## config.mk

```make
export PLATFORM = ihp-sg13g2
export DESIGN_NAME = fetch_stage_flat
export DESIGN_NICKNAME = d
export VERILOG_FILES = /design/src/rtl/mips_pipe_pkg.sv /design/src/rtl/fetch_stage_if.sv /design/src/rtl/fetch_ifid_reg.sv /design/src/rtl/fetch_stage.sv /design/src/flat_wrapper.sv
export SDC_FILE = /design/constraint.sdc
export NUM_CORES = 1
export LEC_CHECK = 0
export BUFFER_PORTS_ARGS = -buffer_cell sg13g2_buf_4
export CORE_ASPECT_RATIO = 0.5
export CORE_MARGIN = 20
export CORE_UTILIZATION = 35
export CTS_BUF_LIST = sg13g2_buf_16
export DETAILED_ROUTE_END_ITERATION = 6
export GPL_ROUTABILITY_DRIVEN = 0
export GPL_TIMING_DRIVEN = 0
export SYNTH_ARGS = -nofsm -noshare
export SYNTH_HDL_FRONTEND = slang
export SYNTH_SLANG_ARGS = --single-unit
```

## constraint.sdc

```tcl
create_clock -name clk -period 2.1 [get_ports clk]
set_clock_uncertainty 0.1 [all_clocks]
set_input_delay 0.105 -clock clk [delete_from_list [all_inputs] [get_ports clk]]
set_output_delay 0.105 -clock clk [all_outputs]
set_load 0.01 [all_outputs]
```

## src/rtl/mips_pipe_pkg.sv

```systemverilog
// Shared types and constants for the MIPS pipeline fetch slice.
package mips_pipe_pkg;
  localparam int DATA_W = 32;
  localparam logic [DATA_W-1:0] PC_INC    = 32'd4;
  localparam logic [DATA_W-1:0] NOP_INSTR = 32'h0000_0000;

  typedef enum logic [1:0] {
    REQ   = 2'd0,
    HELD  = 2'd1,
    DRAIN = 2'd2
  } fetch_state_t;
endpackage

```

## src/rtl/fetch_stage_if.sv

```systemverilog
// Instruction-memory req/ack bus; fetch is master, memory is slave.
interface fetch_stage_if;
  import mips_pipe_pkg::*;

  logic              req;
  logic [DATA_W-1:0] addr;
  logic              ack;
  logic [DATA_W-1:0] rdata;

  modport master (output req, addr, input ack, rdata);
  modport slave  (input req, addr, output ack, rdata);
endinterface

```

## src/rtl/fetch_ifid_reg.sv

```systemverilog
// IF/ID pipeline register: stall holds, flush loads a bubble, otherwise load or bubble.
module fetch_ifid_reg
  import mips_pipe_pkg::*;
#(
  parameter logic [31:0] NOP_INSTR = mips_pipe_pkg::NOP_INSTR
) (
  input  logic              clk,
  input  logic              reset,
  input  logic              stall,
  input  logic              flush,
  input  logic              load,
  input  logic [DATA_W-1:0] instr,
  input  logic [DATA_W-1:0] pcplus4,
  output logic [DATA_W-1:0] instrD,
  output logic [DATA_W-1:0] pcplus4D,
  output logic              validD
);
  logic [DATA_W-1:0] instr_q, instr_d;
  logic [DATA_W-1:0] pcplus4_q, pcplus4_d;
  logic              valid_q, valid_d;

  always_comb begin
    instr_d   = instr_q;
    pcplus4_d = pcplus4_q;
    valid_d   = valid_q;
    if (!stall) begin
      if (load && !flush) begin
        instr_d   = instr;
        pcplus4_d = pcplus4;
        valid_d   = 1'b1;
      end else begin
        instr_d   = NOP_INSTR;
        pcplus4_d = '0;
        valid_d   = 1'b0;
      end
    end
  end

  always_ff @(posedge clk) begin
    if (reset) begin
      instr_q   <= NOP_INSTR;
      pcplus4_q <= '0;
      valid_q   <= 1'b0;
    end else begin
      instr_q   <= instr_d;
      pcplus4_q <= pcplus4_d;
      valid_q   <= valid_d;
    end
  end

  assign instrD   = instr_q;
  assign pcplus4D = pcplus4_q;
  assign validD   = valid_q;
endmodule

```

## src/rtl/fetch_stage.sv

```systemverilog
// MIPS IF stage: PC, variable-latency imem req/ack FSM and IF/ID register.
// Define FETCH_PERF_EN to add the perf_fetched/perf_bubbles/perf_flushes counters.
//
// state | meaning
// REQ   | request for pcF on the bus, waiting for ack
// HELD  | word fetched during a stall, parked in the buffer
// DRAIN | redirected while a request is in flight; waiting to discard its ack
module fetch_stage
  import mips_pipe_pkg::*;
#(
  parameter logic [31:0] RESET_PC  = 32'h0000_0000,
  parameter logic [31:0] NOP_INSTR = mips_pipe_pkg::NOP_INSTR
) (
  input  logic              clk,
  input  logic              reset,
  input  logic              stallF,
  input  logic              stallD,
  input  logic              pcsrcD,
  input  logic [DATA_W-1:0] pcbranchD,
  input  logic              jumpD,
  input  logic [DATA_W-1:0] pcjumpD,
  fetch_stage_if.master     imem,
`ifdef FETCH_PERF_EN
  output logic [31:0]       perf_fetched,
  output logic [31:0]       perf_bubbles,
  output logic [31:0]       perf_flushes,
`endif
  output logic [DATA_W-1:0] instrD,
  output logic [DATA_W-1:0] pcplus4D,
  output logic              validD
);
  fetch_state_t      state_q, state_d;
  logic [DATA_W-1:0] pc_q, pc_d;
  logic [DATA_W-1:0] redir_pc_q, redir_pc_d;
  logic [DATA_W-1:0] buf_instr_q, buf_instr_d;
  logic [DATA_W-1:0] buf_pcplus4_q, buf_pcplus4_d;
  logic              req_q, req_d;

  logic              hold, redirect, deliver;
  logic [DATA_W-1:0] target, pcplus4, dlv_instr, dlv_pcplus4;

  assign hold     = stallF | stallD;
  assign redirect = (pcsrcD | jumpD) & ~stallD;
  assign target   = pcsrcD ? pcbranchD : pcjumpD;
  assign pcplus4  = pc_q + PC_INC;

  always_comb begin
    state_d       = state_q;
    pc_d          = pc_q;
    redir_pc_d    = redir_pc_q;
    buf_instr_d   = buf_instr_q;
    buf_pcplus4_d = buf_pcplus4_q;
    deliver       = 1'b0;
    dlv_instr     = imem.rdata;
    dlv_pcplus4   = pcplus4;
    case (state_q)
      REQ: begin
        if (imem.ack) begin
          if (redirect) begin
            pc_d = target;
          end else if (hold) begin
            buf_instr_d   = imem.rdata;
            buf_pcplus4_d = pcplus4;
            state_d       = HELD;
          end else begin
            deliver = 1'b1;
            pc_d    = pcplus4;
          end
        end else if (redirect) begin
          redir_pc_d = target;
          state_d    = DRAIN;
        end
      end
      HELD: begin
        dlv_instr   = buf_instr_q;
        dlv_pcplus4 = buf_pcplus4_q;
        if (redirect) begin
          pc_d    = target;
          state_d = REQ;
        end else if (!hold) begin
          deliver = 1'b1;
          pc_d    = pcplus4;
          state_d = REQ;
        end
      end
      DRAIN: begin
        // A redirect in the ack cycle still wins over the older target.
        if (redirect) redir_pc_d = target;
        if (imem.ack) begin
          pc_d    = redirect ? target : redir_pc_q;
          state_d = REQ;
        end
      end
      default: state_d = REQ;
    endcase
    req_d = (state_d != HELD);
  end

  always_ff @(posedge clk) begin
    if (reset) begin
      state_q       <= REQ;
      pc_q          <= RESET_PC;
      redir_pc_q    <= '0;
      buf_instr_q   <= NOP_INSTR;
      buf_pcplus4_q <= '0;
      req_q         <= 1'b1;
    end else begin
      state_q       <= state_d;
      pc_q          <= pc_d;
      redir_pc_q    <= redir_pc_d;
      buf_instr_q   <= buf_instr_d;
      buf_pcplus4_q <= buf_pcplus4_d;
      req_q         <= req_d;
    end
  end

  assign imem.req  = req_q;
  assign imem.addr = pc_q;

  fetch_ifid_reg #(.NOP_INSTR(NOP_INSTR)) u_ifid (
    .clk      (clk),
    .reset    (reset),
    .stall    (stallD),
    .flush    (redirect),
    .load     (deliver),
    .instr    (dlv_instr),
    .pcplus4  (dlv_pcplus4),
    .instrD   (instrD),
    .pcplus4D (pcplus4D),
    .validD   (validD)
  );

`ifdef FETCH_PERF_EN
  logic [31:0] fetched_q, fetched_d, bubbles_q, bubbles_d, flushes_q, flushes_d;

  always_comb begin
    fetched_d = fetched_q + {31'd0, deliver & ~stallD};
    bubbles_d = bubbles_q + {31'd0, ~stallD & ~redirect & ~deliver};
    flushes_d = flushes_q + {31'd0, redirect};
  end

  always_ff @(posedge clk) begin
    if (reset) begin
      fetched_q <= '0;
      bubbles_q <= '0;
      flushes_q <= '0;
    end else begin
      fetched_q <= fetched_d;
      bubbles_q <= bubbles_d;
      flushes_q <= flushes_d;
    end
  end

  assign perf_fetched = fetched_q;
  assign perf_bubbles = bubbles_q;
  assign perf_flushes = flushes_q;
`endif
endmodule
```

## src/flat_wrapper.sv

```systemverilog
// flat-port wrapper written by rule: the top's interface ports become plain ports
module fetch_stage_flat import mips_pipe_pkg::*;
#(
  parameter logic [31:0] RESET_PC  = 32'h0000_0000,
  parameter logic [31:0] NOP_INSTR = mips_pipe_pkg::NOP_INSTR
)
  (clk, reset, stallF, stallD, pcsrcD, pcbranchD, jumpD, pcjumpD, instrD, pcplus4D, validD, imem_req, imem_addr, imem_ack, imem_rdata);
  fetch_stage_if imem_i ();
  input  logic clk;
  input  logic reset;
  input  logic stallF;
  input  logic stallD;
  input  logic pcsrcD;
  input  logic [DATA_W-1:0] pcbranchD;
  input  logic jumpD;
  input  logic [DATA_W-1:0] pcjumpD;
  output logic [DATA_W-1:0] instrD;
  output logic [DATA_W-1:0] pcplus4D;
  output logic validD;
  output wire logic [$bits(imem_i.req)-1:0] imem_req;
  output wire logic [$bits(imem_i.addr)-1:0] imem_addr;
  input wire logic [$bits(imem_i.ack)-1:0] imem_ack;
  input wire logic [$bits(imem_i.rdata)-1:0] imem_rdata;
  assign imem_req = imem_i.req;
  assign imem_addr = imem_i.addr;
  assign imem_i.ack = imem_ack;
  assign imem_i.rdata = imem_rdata;
  fetch_stage #(.RESET_PC(RESET_PC), .NOP_INSTR(NOP_INSTR)) u_core (.clk(clk), .reset(reset), .stallF(stallF), .stallD(stallD), .pcsrcD(pcsrcD), .pcbranchD(pcbranchD), .jumpD(jumpD), .pcjumpD(pcjumpD), .imem(imem_i), .instrD(instrD), .pcplus4D(pcplus4D), .validD(validD));
endmodule
```

* Word-level counts from Yosys, hierarchy flattened
Index checks and enable logic that the tools add are counted.
** Storage, ports and cells
- Register bits after elaboration :: 196
- Bits of input ports :: 103
- Logic and storage cells :: 55
** Operators by class
- Add/subtract/negate cells :: 1
- Eq/ne operators :: 6
- Multiplexer cells :: 26
- Bitwise gates (word level) :: 5
- Reduce and logical (&&, ||, !) cells :: 8
** Operators by type and width (number)
- $mux W32 :: 11
- $pmux W32 S3 :: 1
- $pmux W32 S2 :: 1
- $add A32 B3 Y32 const B :: 1
- $mux W2 :: 7
- $ne A2 B2 Y1 const B :: 3
- $pmux W2 S3 :: 1
- $mux W1 :: 4
- $reduce_and A4 Y1 :: 1
- $reduce_and A3 Y1 :: 1
- $reduce_bool A3 Y1 :: 1
- $eq A2 B1 Y1 const B :: 1
- $eq A2 B2 Y1 const B :: 1
- $logic_not A2 Y1 :: 1
- $ne A2 B1 Y1 const B :: 1
- $not A1 Y1 :: 2
- $or A1 B1 Y1 :: 2
- $pmux W1 S2 :: 1
- $reduce_and A2 Y1 :: 1
- $reduce_bool A2 Y1 :: 1
- $and A1 B1 Y1 :: 1
- $logic_and A1 B1 Y1 :: 1
- $logic_not A1 Y1 :: 1

* Depth between registers and ports, before layout
- Word-level depth :: 7
- Mapped depth :: 10

* Modules after synthesis
Synthesis repeated with hierarchy kept, for this count alone.
** Unflattened totals
- Cell total of the unflattened synthesis :: 1256
- Area total of the unflattened synthesis :: 19689.2 µm²
** Modules (own cells, without submodules)
- fetch_stage :: times used 1, cells an instance 965, area an instance 14350.0 µm²
- fetch_ifid_reg :: times used 1, cells an instance 291, area an instance 5339.2 µm²

* Least setup slack after synthesis
Ideal clock, no wire load.
- Path type :: register -> register
- From :: register u_core.pc_q[3] (netlist: u_core.imem.addr[3])
- To :: register u_core.pc_q[28] (netlist: u_core.imem.addr[28])
- Arrival time :: 1264 ps
- Data required time :: 1874 ps
- Slack :: 610 ps
- Cell stages (with the launch flop) :: 9
- Buffers on the path :: 3
- Cells stage by stage :: dfrbpq_1 buf_8 nand4_1 buf_4 nor4_2 buf_2 nand4_1 a21o_1 a21oi_1
** On the way
- Longest elaborated chain between the ends :: 5
** Ends and longest elaborated chain
- start: declaration :: line fetch_stage.sv:33 : logic [DATA_W-1:0] pc_q, pc_d;
- start signal: assignment :: line fetch_stage.sv:109 : pc_q <= pc_d;
- $add A32 B3 Y32 * :: line fetch_stage.sv:45 : assign pcplus4 = pc_q + PC_INC;
- $mux W32 * :: line fetch_stage.sv:61, fetch_stage.sv:80
- $mux W32 * :: line fetch_stage.sv:59 : if (redirect) begin
- $mux W32 :: line fetch_stage.sv:58 : if (imem.ack) begin
- $pmux W32 S3 * :: line fetch_stage.sv:56 : case (state_q)
Every way passes the cells marked *; elsewhere a longest branch is shown, timed or not. The select of a mux whose other input is x is not followed.
A chain may end at the register's enable or synchronous reset.

* Final worst setup path
- From :: register u_core.state_q[1]
- To :: register u_core.pc_q[2] (netlist: u_core.imem.addr[2])
** On the way
- Longest elaborated chain between the ends :: 3
- Elaborated cells on any way between the ends :: 8
- Classes of those cells :: eq/ne (4); mux (1); reduce/logical (3)
** Ends and longest elaborated chain
- start: declaration :: line fetch_stage.sv:32 : fetch_state_t state_q, state_d;
- start signal: assignment :: line fetch_stage.sv:108 : state_q <= state_d;
- $eq A2 B2 Y1 (tied with other cells) :: line fetch_stage.sv:56
- $ne A2 B2 Y1 (no line) or $reduce_bool A3 Y1 (tied branches)
- $reduce_and A3 Y1 (no line)
Several ways; a longest one is shown, not always the timed one.

==> impl_metrics.yaml <==
worst_hold_path:
  hp-class: "in -> reg"
  worstHoldStart: "pcjumpD[24]"
  hold_depth: 4
  min_to: "u_core.redir_pc_q[24]$_SDFFE_PP0P_"
sta:
  post-route-min-period_ps: 1960
  period_share_pct: 93.2
  setup_viol: 0
  slew_headroom_pct: 80.2
  drv_fanout: 1
  tightest_slew_ps: 496
  max_freq_mhz: 511
  grt_setup_unrepaired: "false"
  finalMaxSlewViolations: 0
  hold_viol: 0
synth:
  synth_top_area_share_pct: 49.3
  yosysWarnings: 1
  synth_cell_types: 31
  syn_avg_cell_area_um2: 15.7
  synth_seq_area_share_pct: 49.3
  synth_seq_cells: 196
  syn_inst: 1237
  synthTopCellsByArea: "dfrbpq_1 (49%), mux2_1 (6.5%), nor2_1 (6.3%)"
  synth_ff_type: "dfrbpq_1"
  syn_area_um2: 19500
  synth_top_cell_by_area: "dfrbpq_1"
cts:
  cts_root_buf: "buf_16"
  clkSinkCount: 196
  cts_buffers: 49
  htree_num_levels: 5
  clk_pin_slew_ps: 20
  worstSkewPairLatency_ps: 300
  cts_tree: "built"
  clk_path_buf_depth: 3
floorplan:
  initial_core_util_pct: 36.0
  die_y_um: 207
  coreArea_um2: 54100
  row_count: 43
  die_w_um: 374
  die_area_um2: 77200
  n_tap_cell: 0
  num_io_pins: 201
global_routing:
  grt_pass1_vias: 10900
  antenna_found_initial: 0
  grt_max_degree: 17
  gr-total-overflow: 0
  grt_pass1_wl_um: 83400
  grt_usage_pct: 9.59
detailed_routing:
  avgViaCountPerCell: 5.81
  drc: 0
  wirelength_um: 56800
  route.metal4.wl_um: 2310
  wl_metal2_um: 30500
  wl_metal3_um: 24000
  route.vias.total: 10700
  wl_per_cell_um: 30.8
  drt-pass1-iter-count: 5
  dr.max_layer_used: "Metal5"
  ant_nets: 0
  drt_iter0_drc: 621
setup_path:
  cp_slowest_cell: "buf_4"
  r2r-start: "u_core.state_q[1]$_SDFF_PP0_"
  rrSetupSlack_ps: 140
  critPathMaxFanout: 8
  cpLargestDelayFamily: "buffers and inverters"
  r2r_cells: 11
  crit_path_start_kind: "register"
  path_cells: "buf_1 > buf_1 > buf_2 > a21oi_1 > buf_2 > buf_1 > nand2_1 > buf_1 > buf_4 > a221oi_1 > nor4_2"
  max_stage_delay_ps: 190
  path_class: "reg -> reg"
  critical_path_required_ps: 2150
  cpMostUsedCell: "buf_1"
  end_kind: "register"
  arrival_ps: 2010
  critPathBufInv: 7
  reg2reg_to: "u_core.imem.addr[2]$_SDFFE_PP0P_"
outcome:
  violations: "fanout limit"
  run_status: "finished with violations"
layout:
  layout.nets: 1947
  antennaDiodeCount: 0
  final_core_util_pct: 51.3
  drive_gt1_share_pct: 15.8
  area_growth_pct: 42.8
power_and_ir_drop:
  p_total_w: 0.0112
  p_leak_nw: 1840
  power_density_nw_per_um2: 404
  irDropWorstVdd_mv: 6.57
placed_design:
  port_buffers: 198
  dp_hpwl_um: 45500
run:
  maxCapViolations: 0
cells by family after synthesis:
kind of cell | count (synthesis) | synth area share (%)
AO/OA/AOI/OAI | 276 | 13.9
XOR/XNOR | 24 | 1.79
buffers and inverters | 157 | 5.95
flip-flops | 196 | 49.3
multiplexers | 70 | 6.52
other | 1 | 0.0373
AND/OR/NAND/NOR | 513 | 22.5
per-layer routing:
| metal | up-vias | GRT usage [%] |
|---|---|---|
| Metal5 | - | 0 |
| Metal1 | 5491 | - |
| Metal2 | 4914 | 24.2 |
| Metal3 | 310 | 14.9 |
| Metal4 | 4 | 0.245 |
repair_timing:
item | in CTS | in global routing
endpoints found under the setup margin | 28 | 41
hold buffers | 61 | 0
resized for setup | 3 | 15
setup buffers | 5 | 3
endpoints found under the hold margin | 78 | 0
pin swaps | 3 | 3
metrics by stage:
step                setup TNS (ps)  cell area (um^2)  instances  hold WS (ps)  worst slack, ps
floorplan                        0             20900       1432           111              610
global placement                 0             23800       1630           176              157
detailed placement           -4320             24400       1724           180             -262
CTS                              0             27700       1843         0.638             25.2
global route                     0             27800       1846          14.5             5.47
finish                           0             27800       1846          29.7              143
registers in the layout, indices dropped and copies added, names as in the netlist:
signal	count
u_core.u_ifid.validD	1
u_core.imem.addr	32
u_core.state_q	2
u_core.buf_pcplus4_q	32
u_core.imem.req	1
u_core.redir_pc_q	32
u_core.u_ifid.pcplus4D	32
u_core.u_ifid.instrD	32
u_core.buf_instr_q	32
where the power goes:
part	switching [W]	internal (W)
combinational	0.000603	0.000480
sequential	0.0000698	0.00528
clock	0.00140	0.00339
total	0.00207	0.00915
area by class of cell:
| cell class | count | area [um^2] |
|---|---|---|
| Fill cell | 3083 | 26300 |
| Timing Repair Buffer | 361 | 4650 |
| Buffer | 129 | 1010 |
| Multi-Input combinational cell | 883 | 8720 |
| Inverter | 28 | 152 |
| Clock inverter | 4 | 21.8 |
| Clock buffer | 49 | 2220 |
| Tie cell | 196 | 1420 |
| Sequential cell | 196 | 9600 |
cell usage in the layout (no fill, tap or decap), types with 3 or more instances in the layout:
master / netlist / final
buf_4: 1 / 200
dfrbpq_1: 196 / 196
tiehi: 1 / 196
buf_1: 109 / 192
nor2_1: 169 / 168
nand2_1: 121 / 121
a21oi_1: 112 / 112
o21ai_1: 86 / 86
mux2_1: 70 / 70
nor3_1: 67 / 67
dlygate4sd3_1: 0 / 61
a22oi_1: 58 / 58
buf_16: 0 / 49
buf_2: 17 / 35
nand3_1: 34 / 34
inv_1: 28 / 32
nand4_1: 29 / 29
and2_1: 25 / 25
nor4_1: 18 / 17
xnor2_1: 15 / 15
a21o_1: 10 / 10
a221oi_1: 10 / 10
xor2_1: 9 / 9
and3_1: 9 / 9
nor2b_1: 8 / 8
or4_1: 6 / 6
and4_1: 6 / 6
nand3b_1: 6 / 6
nand2b_1: 5 / 5
or3_1: 4 / 4
nor4_2: 3 / 4
or2_1: 3 / 3
how the worst max path moves through the flow:
| stage | to | slack (ps) | cells after the start | from |
|---|---|---|---|---|
| 2_1_floorplan | u_core.imem.addr[28]$_SDFFE_PP0P_ | 610 | 8 | u_core.imem.addr[3]$_SDFFE_PP0P_ |
| 4_1_cts | u_core.u_ifid.pcplus4D[20]$_SDFFE_PP0N_ | 30 | 11 | u_core.imem.addr[2]$_SDFFE_PP0P_ |
| 5_1_grt | u_core.buf_pcplus4_q[29]$_SDFFE_PP0P_ | 5 | 11 | u_core.state_q[1]$_SDFF_PP0_ |
| 6_report | u_core.imem.addr[2]$_SDFFE_PP0P_ | 140 | 11 | u_core.state_q[1]$_SDFF_PP0_ |
| 3_5_place_dp | u_core.buf_pcplus4_q[24]$_SDFFE_PP0P_ | -260 | 11 | u_core.imem.addr[2]$_SDFFE_PP0P_ |
| 3_3_place_gp | u_core.imem.addr[28]$_SDFFE_PP0P_ | 160 | 8 | stallD |
worst reg2reg max path, stage by stage, from the launching register on:
cell      delay [ps]
dfrbpq_1         160
buf_1            140
buf_1            170
buf_2            170
a21oi_1           80
buf_2            100
buf_1            150
nand2_1          100
buf_1            170
buf_4            190
a221oi_1         110
nor4_2           170
synthesized netlist by cell type (10+ instances only):
cell type  number
xnor2_1        15
mux2_1         70
dfrbpq_1      196
a221oi_1       10
a22oi_1        58
and2_1         25
nand4_1        29
o21ai_1        86
nor2_1        169
a21o_1         10
nor3_1         67
buf_1         109
nand2_1       121
inv_1          28
nand3_1        34
nor4_1         18
buf_2          17
a21oi_1       112
Note: power is estimated with default switching activity, not from simulation.
